<file path="src/rtl/ps2_pkg.sv">
// Shared types and constants for the PS/2 host transmit path.
// Also used by the keyboard receive path for command/response codes.
package ps2_pkg;

  typedef enum logic [2:0] {
    IDLE,
    INHIBIT,
    RTS,
    SEND,
    ACK,
    WAIT_IDLE
  } state_t;

  localparam logic [7:0] PS2_CMD_LEDS = 8'hED;
  localparam logic [7:0] PS2_ACK      = 8'hFA;
  localparam logic [7:0] PS2_RESEND   = 8'hFE;

  function automatic logic odd_parity(input logic [7:0] d);
    return ~^d;
  endfunction

endpackage

</file>
<file path="src/rtl/ps2_line_filter.sv">
// 2-FF synchronizer plus stability filter for one PS/2 line.
// Level moves only after FILTER_LEN equal consecutive synced samples.
module ps2_line_filter
  import ps2_pkg::*;
#(
  parameter int unsigned FILTER_LEN = 8
) (
  input  logic clk_sys,
  input  logic reset,
  input  logic raw,
  output logic sync,
  output logic level,
  output logic fall,
  output logic rise
);

  localparam int unsigned CW = $clog2(FILTER_LEN + 1);
  localparam logic [CW-1:0] CMAX = CW'(FILTER_LEN - 1);

  logic meta;
  logic [CW-1:0] cnt;

  always_ff @(posedge clk_sys) begin
    if (reset) begin
      meta  <= 1'b1;
      sync  <= 1'b1;
      level <= 1'b1;
      cnt   <= '0;
      fall  <= 1'b0;
      rise  <= 1'b0;
    end else begin
      meta <= raw;
      sync <= meta;
      fall <= 1'b0;
      rise <= 1'b0;
      if (sync == level) begin
        cnt <= '0;
      end else if (cnt == CMAX) begin
        // sync has now differed for FILTER_LEN samples in a row
        cnt   <= '0;
        level <= sync;
        fall  <= ~sync;
        rise  <= sync;
      end else begin
        cnt <= cnt + 1'b1;
      end
    end
  end

endmodule

</file>
<file path="src/rtl/ps2_host_tx.sv">
// PS/2 host-to-device byte transmitter driving open-drain clock/data.
// Reports device acknowledge as tx_done, missing ack or timeout as tx_error.
module ps2_host_tx
  import ps2_pkg::*;
#(
  parameter int unsigned INHIBIT_CYCLES = 9600,
  parameter int unsigned TIMEOUT_CYCLES = 1440000,
  parameter int unsigned FILTER_LEN     = 8
) (
  input  logic       clk_sys,
  input  logic       reset,
  input  logic [7:0] tx_data,
  input  logic       tx_valid,
  output logic       tx_ready,
  output logic       tx_done,
  output logic       tx_error,
  output logic       busy,
  input  logic       ps2_clk_in,
  input  logic       ps2_dat_in,
  output logic       ps2_clk_oe,
  output logic       ps2_dat_oe
);

  localparam int unsigned IW = $clog2(INHIBIT_CYCLES);
  localparam logic [IW-1:0] ILAST = IW'(INHIBIT_CYCLES - 2);
  localparam int unsigned TW = $clog2(TIMEOUT_CYCLES + 1);
  localparam logic [TW-1:0] TMAX = TW'(TIMEOUT_CYCLES);

  state_t        state, state_n;
  logic [8:0]    shift, shift_n;
  logic [3:0]    idx, idx_n;
  logic [IW-1:0] icnt, icnt_n;
  logic [TW-1:0] tcnt, tcnt_n;
  logic          clk_oe_n, dat_oe_n;
  logic          done_c, err_c;
  logic          abort, timeout;

  logic clk_sync, clk_level, clk_fall, clk_rise;
  logic dat_sync, dat_level, dat_fall, dat_rise;

  ps2_line_filter #(.FILTER_LEN(FILTER_LEN)) u_clk_filt (
    .clk_sys (clk_sys),
    .reset   (reset),
    .raw     (ps2_clk_in),
    .sync    (clk_sync),
    .level   (clk_level),
    .fall    (clk_fall),
    .rise    (clk_rise)
  );

  ps2_line_filter #(.FILTER_LEN(FILTER_LEN)) u_dat_filt (
    .clk_sys (clk_sys),
    .reset   (reset),
    .raw     (ps2_dat_in),
    .sync    (dat_sync),
    .level   (dat_level),
    .fall    (dat_fall),
    .rise    (dat_rise)
  );

  logic unused_ok;
  assign unused_ok = ^{clk_sync, clk_rise, dat_fall, dat_rise};

  assign tx_ready = (state == IDLE) & ~reset;
  assign busy     = (state != IDLE);
  assign tx_done  = done_c & ~reset;
  assign tx_error = err_c & ~reset;
  assign timeout  = (tcnt == TMAX);

  always_comb begin
    state_n  = state;
    shift_n  = shift;
    idx_n    = idx;
    icnt_n   = icnt;
    tcnt_n   = tcnt;
    clk_oe_n = ps2_clk_oe;
    dat_oe_n = ps2_dat_oe;
    done_c   = 1'b0;
    err_c    = 1'b0;
    abort    = 1'b0;
    unique case (state)
      IDLE: begin
        if (tx_valid) begin
          shift_n  = {odd_parity(tx_data), tx_data};
          idx_n    = '0;
          icnt_n   = '0;
          tcnt_n   = '0;
          clk_oe_n = 1'b1;
          dat_oe_n = 1'b0;
          state_n  = INHIBIT;
        end
      end
      INHIBIT: begin
        // last inhibit cycle is the RTS cycle, so clock is low INHIBIT_CYCLES
        if (icnt == ILAST) begin
          dat_oe_n = 1'b1;
          state_n  = RTS;
        end else begin
          icnt_n = icnt + 1'b1;
        end
      end
      RTS: begin
        if (timeout) begin
          abort = 1'b1;
        end else begin
          clk_oe_n = 1'b0;
          tcnt_n   = '0;
          idx_n    = '0;
          state_n  = SEND;
        end
      end
      SEND: begin
        if (timeout) begin
          abort = 1'b1;
        end else begin
          tcnt_n = tcnt + 1'b1;
          if (clk_fall) begin
            if (idx == 4'd9) begin
              dat_oe_n = 1'b0;
              state_n  = ACK;
            end else begin
              dat_oe_n = ~shift[0];
              shift_n  = {1'b0, shift[8:1]};
              idx_n    = idx + 4'd1;
            end
          end
        end
      end
      ACK: begin
        if (timeout) begin
          abort = 1'b1;
        end else begin
          tcnt_n = tcnt + 1'b1;
          if (clk_fall) begin
            if (dat_level) abort = 1'b1;
            else state_n = WAIT_IDLE;
          end
        end
      end
      WAIT_IDLE: begin
        if (timeout) begin
          abort = 1'b1;
        end else begin
          tcnt_n = tcnt + 1'b1;
          if (clk_level & dat_sync) begin
            done_c  = 1'b1;
            state_n = IDLE;
          end
        end
      end
      default: state_n = IDLE;
    endcase
    if (abort) begin
      err_c    = 1'b1;
      clk_oe_n = 1'b0;
      dat_oe_n = 1'b0;
      state_n  = IDLE;
    end
  end

  always_ff @(posedge clk_sys) begin
    if (reset) begin
      state      <= IDLE;
      shift      <= '0;
      idx        <= '0;
      icnt       <= '0;
      tcnt       <= '0;
      ps2_clk_oe <= 1'b0;
      ps2_dat_oe <= 1'b0;
    end else begin
      state      <= state_n;
      shift      <= shift_n;
      idx        <= idx_n;
      icnt       <= icnt_n;
      tcnt       <= tcnt_n;
      ps2_clk_oe <= clk_oe_n;
      ps2_dat_oe <= dat_oe_n;
    end
  end

endmodule

</file>
<file path="config.mk">
export PLATFORM = ihp-sg13g2
export DESIGN_NAME = ps2_host_tx
export DESIGN_NICKNAME = d
export VERILOG_FILES = /design/src/rtl/ps2_pkg.sv /design/src/rtl/ps2_line_filter.sv /design/src/rtl/ps2_host_tx.sv
export SDC_FILE = /design/constraint.sdc
export NUM_CORES = 1
export LEC_CHECK = 0
export ABC_AREA = 1
export BUFFER_PORTS_ARGS = -buffer_cell sg13g2_buf_2
export CORE_MARGIN = 20
export CORE_UTILIZATION = 55
export DETAILED_ROUTE_END_ITERATION = 12
export GPL_TIMING_DRIVEN = 0
export PLACE_DENSITY = 0.88
export SETUP_SLACK_MARGIN = 0.3
export SYNTH_ARGS = -nofsm -noshare
export SYNTH_HDL_FRONTEND = slang
export SYNTH_SLANG_ARGS = --single-unit
</file>
<file path="constraint.sdc">
create_clock -name clk_sys -period 1.3 [get_ports clk_sys]
set_input_delay 0.065 -clock clk_sys [delete_from_list [all_inputs] [get_ports clk_sys]]
set_output_delay 0.065 -clock clk_sys [all_outputs]
set_load 0.05 [all_outputs]
</file>
* After elaboration in Yosys (flattened, before gate mapping)
Cells that the tools add are included.
** Operators by class
- Equality and inequality tests :: 26
- Add/subtract/negate cells :: 5
- Mux-type cells :: 48
- Bitwise operators :: 10
- Reduce and logical (&&, ||, !) cells :: 24
** Operator list (count)
- 21-bit two-way mux :: 3
- 21-bit one-hot mux with 3 select lines :: 1
- 9-bit two-way mux :: 4
- 3-bit two-way mux :: 11
- 14-bit two-way mux :: 2
- 14-bit one-hot mux with 2 select lines :: 1
- 2-bit inequality test, second input constant :: 12
- 21-bit by 1-bit adder with 21-bit output, second input constant :: 1
- 21-bit equality test, second input constant :: 1
- 4-bit two-way mux :: 5
- 3-bit one-hot mux with 6 select lines :: 1
- 9-bit one-hot mux with 2 select lines :: 1
- 1-bit two-way mux :: 15
- 3-bit OR reduction :: 5
- 14-bit by 1-bit adder with 14-bit output, second input constant :: 1
- 14-bit equality test, second input constant :: 1
- 4-bit by 1-bit adder with 4-bit output, second input constant :: 3
- 4-bit one-hot mux with 3 select lines :: 1
- 3-bit nonzero test :: 4
- 11-bit AND reduction :: 1
- 5-bit AND reduction :: 2
- 4-bit by 3-bit equality test with 1-bit output, second input constant :: 2
- 8-bit XNOR reduction :: 1
- 3-bit by 2-bit equality test with 1-bit output, second input constant :: 2
- other kinds (16) :: 32
** Storage, ports and cells
- Output and inout bits :: 6
- Register bits after elaboration :: 68
- Input port bits :: 13
- Word-level logic and storage cells :: 129

* Logic depth before layout (Yosys ltp)
Gate-level depths: netlist of run 1.
- Word-level depth :: 6
- Gate-level depth with buffers :: 16

* By module
A second synthesis of run 1 with hierarchy kept.
** Unflattened totals
- Cell total of the unflattened synthesis :: 451
- Area, all modules :: 6695.1 µm²
** By module, submodules not included
- ps2_host_tx :: cells each 383, times used 1, seq. area each 2596.4 µm², area each 5374.3 µm²
- ps2_line_filter :: cells each 34, times used 2, seq. area each 440.9 µm², area each 660.4 µm²

* Least setup slack after synthesis of run 1
Ideal clock, no wire load.
- Path type :: flip-flop to flip-flop
- From :: reg state[2]
- To :: reg tcnt[19]
- Arrival :: 1387 ps
- Data required time :: 1182 ps
- Path slack :: -205 ps
- Stages on the path, launching flop included :: 15
- Library setup time :: 118 ps
- Cell sequence :: dfrbpq_1 > nor2_2 > nand2_2 > nor2_1 > inv_1 > nand2_2 > nor3_2 > nand4_1 > nor2_2 > nand2_2 > inv_2 > nand3_1 > nor2b_2 > nor2_1 > nor2_2
** On the way
- Cells in the longest elaborated chain, start to end :: 4
- Elaborated cells between the ends (all ways) :: 12
** RTL lines
- start, declared :: line ps2_host_tx.sv:29 : state_t state, state_n;
- start signal, assigned :: line ps2_host_tx.sv:171 : state <= state_n;
- 3-bit by 2-bit equality test with 1-bit output / 3-bit equality test (equally long branches) :: line ps2_host_tx.sv:81 : unique case (state)
- 3-bit OR reduction (no source line)
- 2-bit inequality test (no source line) / 3-bit nonzero test (equally long branches)
- 4-bit AND reduction (no source line)
- end signal, assigned :: line ps2_host_tx.sv:175 : tcnt <= tcnt_n;
- end, declared :: line ps2_host_tx.sv:33 : logic [TW-1:0] tcnt, tcnt_n;
Parallel ways exist; a longest one is shown, timed or not.
A chain may end at the register's enable or synchronous reset.

* Worst setup path in the final report of run 1
- From :: reg tcnt[1]
- To :: reg tcnt[20]
** On the way
- Cells in the longest elaborated chain, start to end :: 3
- Elaborated cells between the ends (all ways) :: 7
** RTL lines
- 21-bit by 1-bit adder with 21-bit output / 21-bit equality test (equally long branches)
- 21-bit two-way mux / 2-bit inequality test (equally long branches)
- 21-bit one-hot mux with 3 select lines / 4-bit AND reduction (equally long branches)
Parallel ways exist; a longest one is shown, timed or not. The select of a mux whose other input is x is not followed.

==> results by group, run 1 <==
Critical path
  • FF-to-FF End: tcnt[20]
  • CP endpoint kind: register
  • Worst Path Max Fanout: 4
  • Critical path type: reg2reg
  • CP delay by family, top: simple AND/OR/NAND/NOR gates
  • Levels on crit path: 10
  • CP arrival: ~2.0 ns
  • Critical path's slowest cell: dfrbpq_2
  • Critical path launch point: tcnt[1]
  • R2R Setup Slk: -0.49 ns
  • Worst Setup EP: tcnt[20]
  • Bufs and invs on worst path: 0
  • CP required: 1.51 ns
  • CP startpoint kind: register
  • Worst R2R Start: tcnt[1]
  • CP cell instances: nand3_1 -> nor3_2 -> nand4_1 -> nor3_2 -> nand4_1 -> nor3_2 -> nand4_1 -> nand2_1 -> nand2_1 -> nor2b_1
  • Slowest stage delay, CP: 0.21 ns
  • Reg2Reg Depth: 10

Global routing
  • Gr ovfl total: 0
  • Number of global-route vias before repair: between 4000 and 5000
  • Largest net degree at the start of global routing: 17
  • Initial antenna violation count: 0
  • Total track usage: roughly 11%
  • Global-route wire length before repair: 27630 um

Routing
  • Drt drc: 0
  • Routed Antenna Nets: 0
  • Drt wl/cell: ~31 um
  • Vias: approximately 5000
  • DRT Wirelength: ~24000 um
  • DRT iter0 DRCs: about 560
  • Pre-Repair DR Iteration Count: 5
  • Vias/cell: between 6 and 7

Placed design
  • Hpwl dp: around 8200 um
  • Placed cell count: about 540
  • RePlAce Congestion: about 0.53
  • Post-placement setup slack: -0.3860 ns
  • Port Buffers: 18
  • Placed Area: between 7000 and 8000 um^2

CTS
  • Reg clk slew, reported paths: ~0.040 ns
  • Cts bufs inserted: 17
  • Clk Latency, worst-skew pair: between 0.3 and 0.4 ns
  • Sink Count: between 60 and 70
  • CTS max path bufs: 2
  • CTS tree: built
  • Root buffer cell: buf_4
  • # H-tree levels: 4

Timing
  • Worst-Margin Slew: approximately 0.36 ns
  • Crit share post-route: 137.9%
  • F_max: 557.9 MHz
  • Worst slew margin: between 80% and 90%
  • Max-fanout violation count: 1
  • Setup TNS: -15.74 ns
  • RSZ-0062 raised after global routing: yes
  • Worst setup margin: -0.4924 ns
  • Fin crit period: 1.792 ns
  • Finish-stage setup viols: 55
  • Clock Skews: between 0.01 and 0.015 ns
  • Final Max Tran Viols: 0
  • Hold Fails Final Rpt: 0

Layout
  • # nets final: 750
  • Layout Utilization: between 80% and 90%
  • Antenna fix cells: 0
  • Non-filler instance count after layout: 750
  • Synthesis-to-finish area growth: 58.08%
  • Final Instance Area: just over 10000 um^2
  • Share of cells above drive strength 1: a little over a third

Outcome
  • Failing checks: fanout limit, setup timing
  • Status: finished with violations

Die
  • Chip height: 148.7 um
  • DIE AREA: 22120 um^2
  • Row count: 28
  • IO Count: 19
  • Die X: 148.7 um
  • Core outline area: between 10000 and 15000 um^2
  • Starting density of the core: between 50% and 60%
  • Taps Inserted: 0

Logic synthesis
  • Syn Inst Count: approximately 450
  • Register area share after synthesis: just over 50%
  • Unique masters post-synth: 26
  • Avg Cell Area, Syn: roughly 14 um^2
  • Yosys warns: 1
  • Ys flop type: dfrbpq_1
  • Post-synthesis instance area: approximately 6500 um^2
  • Synth Register Bits: slightly below 70

Worst hold path
  • Worst hold-check path type: in2reg

Pwr
  • Leakage Power: around 180 nW
  • Pwr per Cell Area: between 700 and 800 nW/um^2
  • Worst IR drop on VDD: 11840 uV

Flow run
  • Total of max-cap violations: 0
-- worst min-delay path, cell delays in order --
cell and delay [ns]:
buf_2 0.06, nor2b_1 0.07, a21oi_1 0.06, a21oi_2 0.06
-- state kept, by name, indices dropped and copies added, names as in the netlist --
register / cells
ps2_clk_oe: 1
idx: 4
u_dat_filt.sync: 1
u_clk_filt.cnt: 4
icnt: 14
tcnt: 21
u_clk_filt.sync: 1
shift: 9
u_dat_filt.level: 1
ps2_dat_oe: 1
u_dat_filt.meta: 1
state: 3
u_dat_filt.cnt: 4
u_clk_filt.fall: 1
u_clk_filt.meta: 1
u_clk_filt.level: 1
-- layout make-up --
| type | count | area (um^2) |
|---|---|---|
| Inverter | 61 | 404.6 |
| Clock inverter | 12 | 65.32 |
| Clock buffer | 20 | 413.7 |
| Sequential cell | 68 | 3387 |
| Tie cell | 68 | 493.5 |
| Timing Repair Buffer | 202 | 2041 |
| Multi-Input combinational cell | 312 | 3364 |
| Fill cell | 290 | 1205 |
| Buffer | 7 | 107.1 |
-- synthesized netlist by cell type, drive strengths merged (2+ instances only) --
master  number  area share, %
a22oi        2           0.33
xnor2        4           0.89
nor4         5           0.84
inv         61            5.3
nand4        5           0.84
and3         3           0.59
nand2b      10            1.4
nor2        86            9.9
a21oi       46            6.4
dfrbpq      68             51
nor2b       15            2.2
buf          7           0.78
nor3        43            6.7
o21ai       25            3.5
xor2         5            1.1
nand3        9            1.3
nand2       51            6.0
-- placed cells by master, fill, tap and decap left out, drive strengths merged --
master	n
a21o	1
a21oi	46
a221oi	1
a22oi	2
and3	3
buf	216
dfrbpq	68
dlygate4sd3	13
inv	73
nand2	51
nand2b	10
nand3	9
nand3b	1
nand4	5
nor2	86
nor2b	15
nor3	43
nor4	5
o21ai	25
tiehi	68
xnor2	4
xor2	5
-- per-layer routing --
| layer | global-route usage (%) | share of wire [%] | wire length (um) |
|---|---|---|---|
| Metal5 | 0 | 0.37 | 86 |
| Metal4 | 2.058 | 19 | 4511 |
| Metal3 | 14.68 | 36 | 8559 |
| Metal2 | 30.46 | 44 | 10360 |
-- worst min-delay path by stage --
stage / startpoint / end / slack [ns] / depth (start not counted)
CTS: tx_data[3] / shift[3] / 0.0008 / 4
finish: tx_data[3] / shift[3] / 0.02 / 4
global placement: ps2_dat_in / u_dat_filt.meta / 0.23 / 2
detailed placement: ps2_dat_in / u_dat_filt.meta / 0.23 / 2
floorplan: ps2_clk_in / u_clk_filt.meta / 0.16 / 1
global route: tx_data[3] / shift[3] / 0.01 / 4
-- timing repair --
action | CTS | global route
hold buffers | 13 | 0
gates resized for setup | 122 | 84
endpoints found under the setup margin | 57 | 57
endpoints found under the hold margin | 10 | 0
setup buffers | 106 | 56
pin swaps | 35 | 50
-- power by group --
group,switching (mW),internal [mW]
registers,0.138,3.13
logic,1.55,1.22
clock network,0.725,0.983
-- stage by stage --
step                      power, mW  hold slack (ns)
after floorplan               4.088           0.1618
after detailed placement      4.417           0.2313
after global routing          7.909          0.01287
after CTS                     6.677        0.0008302
final                         7.756          0.01520
after global placement        4.333           0.2266
-- logic make-up (layout without fill, tap and decap cells) --
| logic type | count (synthesis) | after routing | share of synthesized area [%] |
|---|---|---|---|
| flops | 68 | 68 | 51.24 |
| buf+inv | 68 | 302 | 6.084 |
| other cells | 1 | 68 | 0.1116 |
| compound gates | 75 | 75 | 10.66 |
| simple gates | 228 | 228 | 29.89 |
| xor+xnor | 9 | 9 | 2.010 |
(Power assumes the default switching activity.)
==> run 2, diff against run 1 <==
SYNTH_HIERARCHICAL = 1   (was not set)
==> run 2 against run 1 <==
The run still ends with fanout limit, setup timing unresolved. Clock skew decreased by 0.0060 ns. Critical endpoint is now tcnt[17]. Combinational power grew 12%. Die area grew 0.18%. Clock power barely moved. Critical path type unchanged.
==> results by group, run 2 <==
Die
  • IO Count: 19 (unchanged)
  • Starting density of the core: 56.76% (was 56.62%)
  • Row count: 28 (unchanged)
  • Chip height: 148.9 um (was 148.7 um)
  • Taps Inserted: 0 (unchanged)
  • Core outline area: 11480 um^2 (unchanged)
  • DIE AREA: 22160 um^2 (was 22120 um^2)
  • Die X: 148.9 um (was 148.7 um)

Critical path
  • Worst R2R Start: tcnt[0] (was tcnt[1])
  • Reg2Reg Depth: 10 (unchanged)
  • CP endpoint kind: register (unchanged)
  • FF-to-FF End: tcnt[17] (was tcnt[20])
  • CP required: 1.53 ns (was 1.51 ns)
  • Worst Setup EP: tcnt[17] (was tcnt[20])
  • Worst Path Max Fanout: 4 (unchanged)
  • CP startpoint kind: register (unchanged)
  • R2R Setup Slk: -0.46 ns (was -0.49 ns)
  • Critical path type: reg2reg (unchanged)
  • Critical path launch point: tcnt[0] (was tcnt[1])
  • CP arrival: 2.00 ns (about the same)

Pwr
  • Pwr per Cell Area: 795.7 nW/um^2 (was 754.7 nW/um^2)
  • Leakage Power: 192.2 nW (was 179.9 nW)
  • Worst IR drop on VDD: 8882 uV (was 11840 uV)
  • Overall power: 8.044 mW (was 7.756 mW)

Placed design
  • RePlAce Congestion: 0.4724 (was 0.5263)
  • Post-placement setup slack: -0.5387 ns (was -0.3860 ns)
  • Port Buffers: 18 (unchanged)
  • Hpwl dp: 8405 um (was 8250 um)

Timing
  • RSZ-0062 raised after global routing: yes (unchanged)
  • Hold Fails Final Rpt: 0 (unchanged)
  • Crit share post-route: 135.7% (was 137.9%)
  • Worst-Margin Slew: 0.2915 ns (was 0.3588 ns)
  • Worst setup margin: -0.4645 ns (was -0.4924 ns)
  • Final Max Tran Viols: 0 (unchanged)
  • Clock Skews: 0.007935 ns (was 0.01396 ns)
  • Max-fanout violation count: 1 (unchanged)
  • F_max: 566.7 MHz (was 557.9 MHz)
  • Worst slew margin: 88.37% (was 85.69%)
  • Finish-stage setup viols: 55 (unchanged)
  • Fin crit period: 1.765 ns (was 1.792 ns)

Layout
  • Top reg by flops: tcnt (unchanged)
  • Biggest regs: tcnt (21), icnt (14), shift (9) (unchanged)
  • Share of cells above drive strength 1: 37.62% (was 36.40%)
  • Antenna fix cells: 0 (unchanged)
  • Most frequent cells in the layout: buf_1 (115), tiehi (68), dfrbpq_1 (47) (was buf_1 (137), tiehi (68), inv_1 (47))
  • Synthesis-to-finish area growth: 55.12% (was 58.08%)
  • Number of flip-flops under the largest register name: 21 (unchanged)
  • Commonest non-fill, non-tap cell in the layout: buf_1 (unchanged)
  • # nets final: 716 (was 750)
  • Layout Utilization: 88.05% (was 89.51%)

Routing
  • Routed wl Metal3: 8725 um (was 8559 um)
  • Drt wl/cell: 33.76 um (was 31.36 um)
  • Drt drc: 0 (unchanged)
  • WL Metal2: 10780 um (was 10360 um)
  • Vias/cell: 6.855 (was 6.512)
  • DRT iter0 DRCs: 771 (was 564)
  • DR WL Metal4: 4550 um (was 4511 um)
  • Top Metal Used: Metal5 (unchanged)
  • Vias: 4901 (was 4884)
  • Pre-Repair DR Iteration Count: 5 (unchanged)
  • Routed Antenna Nets: 0 (unchanged)
  • DRT Wirelength: 24140 um (was 23520 um)

Global routing
  • Gr ovfl total: 0 (unchanged)
  • Number of global-route vias before repair: 4372 (was 4177)
  • Global-route wire length before repair: 30460 um (was 27630 um)
  • Largest net degree at the start of global routing: 17 (unchanged)
  • Total track usage: 12.61% (was 11.23%)
  • Initial antenna violation count: 0 (unchanged)

CTS
  • Reg clk slew, reported paths: 0.03 ns (was 0.04 ns)
  • CTS tree: built (unchanged)
  • Root buffer cell: buf_4 (unchanged)
  • # H-tree levels: 4 (unchanged)
  • Clk Latency, worst-skew pair: 0.35 ns (about the same)
  • CTS max path bufs: 2 (unchanged)
  • Cts bufs inserted: 17 (unchanged)
  • Sink Count: 68 (unchanged)

Outcome
  • Failing checks: fanout limit, setup timing (unchanged)
  • Status: finished with violations (unchanged)

Logic synthesis
  • Syn Inst Count: 445 (was 449)
  • Yosys warns: 5 (was 1)
  • Avg Cell Area, Syn: 14.65 um^2 (was 14.48 um^2)
  • Post-synthesis instance area: 6517 um^2 (was 6501 um^2)

Flow run
  • Total of max-cap violations: 0 (unchanged)

Worst hold path
  • Worst hold-check path type: in2reg (unchanged)
==> run 2: how the worst min path moves through the flow <==
stage	depth (start not counted)	startpoint	slack (ns)	endpoint
after global routing	4	tx_data[6]	0.03	shift[6]
after detailed placement	2	ps2_clk_in	0.23	u_clk_filt/meta
after global placement	2	ps2_dat_in	0.23	u_dat_filt/meta
after CTS	4	tx_data[5]	0.0008	shift[5]
after floorplan	1	ps2_clk_in	0.16	u_clk_filt/meta
final	4	tx_data[5]	0.03	shift[5]
==> run 2: area by class of cell <==
class	count	area, um^2
Clock inverter	12	65.32
Fill cell	287	1372
Timing Repair Buffer	174	1856
Multi-Input combinational cell	307	3380
Clock buffer	19	406.4
Sequential cell	68	3369
Buffer	6	99.79
Tie cell	68	493.5
Inverter	61	439.1
==> run 2: per-layer routing <==
layer   global-route usage, %  up-vias
Metal1                      -     1981
Metal2                  33.33     2309
Metal3                  15.90      592
Metal4                  3.967       19
Metal5                      0        -
==> run 2: timing repair <==
item,in CTS,in global routing
hold buffers,9,0
hold endpoints to repair,8,0
setup buffers,111,27
gates resized for setup,125,54
endpoints found under the setup margin,57,57
pin swaps,55,32
==> run 2: metrics by stage <==
stage | instances | TNS (ns) | hold WS, ns | cell area [um^2]
floorplan | 510 | 0 | 0.1618 | 7287
global placement | 528 | -4.595 | 0.2252 | 7450
detailed placement | 537 | -10.60 | 0.2346 | 7515
CTS | 688 | -3.107 | 0.0008399 | 9607
global route | 715 | -20.34 | 0.03417 | 10110
finish | 715 | -16.77 | 0.03135 | 10110
==> run 2: power by group <==
group          switching (mW)  internal, mW  total, mW
registers               0.138          3.09       3.23
clock network           0.727         0.975       1.70
logic                    1.64          1.47       3.11
==> run 2: worst max-delay path, cell delays in order, from the launching register on <==
cell      delay [ns]
dfrbpq_2        0.23
nand2_2         0.10
nor3_2          0.14
nand4_1         0.20
nor3_2          0.16
nand4_1         0.16
buf_2           0.14
nor3_2          0.19
buf_1           0.12
nand4_1         0.12
nor2b_1         0.09
==> run 3, diff against run 2 <==
CORE_ASPECT_RATIO = 1.75   (was not set)
SYNTH_HIERARCHICAL = not set   (was 1)
==> run 3 against run 2 <==
The run still ends with fanout limit, setup timing unresolved. First-iteration DRC count decreased by 32%. Non-clock buffer count increased by 30. Register-to-register slack about the same. Global-route usage decreased by 0.53 points. Total power increased by 6.6%. Clock skew decreased by 0.0029 ns. Clock power increased by 59%. Clock-buffer cell count unchanged. Die area increased by 1.4%. Combinational power decreased by 18%. Largest power group unchanged. Highest routed layer unchanged.
==> results by group, run 3 (same netlist as run 1, synthesis figures left out) <==
Die
  • IO Count: 19 (unchanged)
  • Taps Inserted: 0 (unchanged)
  • Die X: 122.2 um (was 148.9 um)
  • Chip height: 183.8 um (was 148.9 um)
  • Starting density of the core: 56.96% (was 56.76%)
  • Row count: 37 (was 28)
  • Core outline area: 11410 um^2 (was 11480 um^2)
  • DIE AREA: 22460 um^2 (was 22160 um^2)

Layout
  • Synthesis-to-finish area growth: 61.23% (was 55.12%)
  • Most frequent cells in the layout: buf_1 (133), tiehi (68), buf_2 (60) (was buf_1 (115), tiehi (68), dfrbpq_1 (47))
  • Non-filler instance count after layout: 750 (was 715)
  • Biggest regs: tcnt (21), icnt (14), shift (9) (unchanged)
  • Final Instance Area: 10480 um^2 (was 10110 um^2)
  • Share of cells above drive strength 1: 38.53% (was 37.62%)
  • Fillers: 241 (was 287)
  • Layout Utilization: 91.84% (was 88.05%)
  • Commonest non-fill, non-tap cell in the layout: buf_1 (unchanged)
  • Number of flip-flops under the largest register name: 21 (unchanged)
  • Antenna fix cells: 0 (unchanged)
  • Top reg by flops: tcnt (unchanged)
  • # nets final: 751 (was 716)

Timing
  • Worst-Margin Slew: 0.3122 ns (was 0.2915 ns)
  • F_max: 570.9 MHz (was 566.7 MHz)
  • Clock Skews: 0.005015 ns (was 0.007935 ns)
  • Finish-stage setup viols: 55 (unchanged)
  • Hold Fails Final Rpt: 0 (unchanged)
  • RSZ-0062 raised after global routing: yes (unchanged)
  • Crit share post-route: 134.7% (was 135.7%)
  • Final Max Tran Viols: 0 (unchanged)
  • Fin crit period: 1.752 ns (was 1.765 ns)
  • Worst slew margin: 87.55% (was 88.37%)
  • Worst setup margin: -0.4517 ns (was -0.4645 ns)
  • Max-fanout violation count: 1 (unchanged)

Critical path
  • R2R Setup Slk: -0.45 ns (was -0.46 ns)
  • CP required: 1.45 ns (was 1.53 ns)
  • CP endpoint kind: register (unchanged)
  • Worst R2R Start: tcnt[0] (unchanged)
  • Worst Path Max Fanout: 4 (unchanged)
  • CP startpoint kind: register (unchanged)
  • CP arrival: 1.90 ns (was 2.00 ns)
  • Critical path launch point: tcnt[0] (unchanged)
  • Critical path type: reg2reg (unchanged)

CTS
  • Clk Latency, worst-skew pair: 0.29 ns (was 0.35 ns)
  • Root buffer cell: buf_8 (was buf_4)
  • CTS tree: built (unchanged)
  • CTS max path bufs: 2 (unchanged)
  • Sink Count: 68 (unchanged)
  • Cts bufs inserted: 17 (unchanged)
  • # H-tree levels: 4 (unchanged)
  • Reg clk slew, reported paths: 0.03 ns (about the same)

Routing
  • DRT Wirelength: 23890 um (was 24140 um)
  • Vias: 4956 (was 4901)
  • Drt drc: 0 (unchanged)
  • DRT iter0 DRCs: 522 (was 771)
  • Vias/cell: 6.608 (was 6.855)
  • Pre-Repair DR Iteration Count: 4 (was 5)
  • Routed Antenna Nets: 0 (unchanged)
  • Drt wl/cell: 31.85 um (was 33.76 um)

Placed design
  • Port Buffers: 18 (unchanged)
  • Placed cell count: 543 (was 537)
  • Hpwl dp: 8578 um (was 8405 um)
  • RePlAce Congestion: 0.4556 (was 0.4724)
  • Placed Area: 7383 um^2 (was 7515 um^2)

Global routing
  • Global-route wire length before repair: 29150 um (was 30460 um)
  • Initial antenna violation count: 0 (unchanged)
  • Gr ovfl total: 0 (unchanged)
  • Total track usage: 12.07% (was 12.61%)
  • Number of global-route vias before repair: 4177 (was 4372)
  • Largest net degree at the start of global routing: 17 (unchanged)

Pwr
  • Leakage Power: 175.9 nW (was 192.2 nW)
  • Worst IR drop on VDD: 11190 uV (was 8882 uV)
  • Pwr per Cell Area: 818.0 nW/um^2 (was 795.7 nW/um^2)

Outcome
  • Failing checks: fanout limit, setup timing (unchanged)
  • Status: finished with violations (unchanged)

Flow run
  • Total of max-cap violations: 0 (unchanged)

Worst hold path
  • Worst hold-check path type: in2reg (unchanged)
  • Min-Delay Startpoint: reset (was tx_data[5])
run 3: cell count changes in the layout (fill, tap and decap cells not counted), moves of 6 or more:
cell	delta
buf_16	+14
inv_2	+6
dlygate4sd3_1	-7
a21oi_1	+7
buf_8	-22
nand2_2	-13
nand4_1	-7
nand3_1	-12
nor3_2	+10
buf_2	+27
nor2_2	+8
buf_1	+18
nor2_1	+16
run 3: layer usage:
layer,vias to the layer above,track usage (%),wire (um)
Metal2,2297,34.12,11380
Metal3,601,13.38,7393
Metal1,2042,-,-
Metal5,-,0,107
Metal4,16,3.257,5005
run 3: what timing repair did:
action	CTS	global route
hold endpoints to repair	2	0
setup endpoints to repair	56	57
setup buffers	137	37
gates resized for setup	108	107
pin swaps	52	52
gates cloned	0	0
hold buffers	2	0
run 3: final cells by class:
class / count / area (um^2) / area share, %
Clock inverter: 12 / 65.32 / 0.6232
Timing Repair Buffer: 203 / 1878 / 17.92
Tie cell: 68 / 493.5 / 4.708
Multi-Input combinational cell: 312 / 3404 / 32.47
Buffer: 7 / 97.98 / 0.9347
Sequential cell: 68 / 3371 / 32.16
Clock buffer: 19 / 763.9 / 7.288
Inverter: 61 / 408.2 / 3.895
run 3: worst max-delay path: stages (launching register included):
cell and delay (ns):
dfrbpq_2 0.21, nand3_1 0.16, buf_1 0.11, buf_1 0.07
buf_1 0.06, buf_1 0.07, buf_1 0.07, buf_2 0.07
buf_2 0.08, buf_2 0.07, buf_2 0.07, buf_1 0.07
buf_2 0.09, nor2_2 0.08, nand2_2 0.10, inv_2 0.06
nor2_1 0.05, nor3_2 0.12
run 3: report_power, final:
part | internal, mW | switching [mW]
clock network | 1.88 | 0.831
logic | 1.01 | 1.55
registers | 3.14 | 0.158
total | 6.04 | 2.54
run 3: stage by stage:
step	hold WS (ns)	setup TNS (ns)	worst slack (ns)	power (mW)
2_1_floorplan	0.1618	-0.6653	-0.1862	4.088
3_3_place_gp	0.2257	-6.128	-0.3429	4.350
3_5_place_dp	0.2295	-11.25	-0.4444	4.434
4_1_cts	0.01025	-3.200	-0.2016	7.774
5_1_grt	0.03674	-18.26	-0.5283	8.746
6_report	0.07158	-15.03	-0.4517	8.574
run 3: worst paths after layout:
| path | end | cells after the start |
|---|---|---|
| max | tcnt[4] | 17 |
| min | u_dat_filt.level | 3 |
| max reg2reg | tcnt[4] | 17 |
| min reg2reg | u_dat_filt.cnt[0] | 1 |
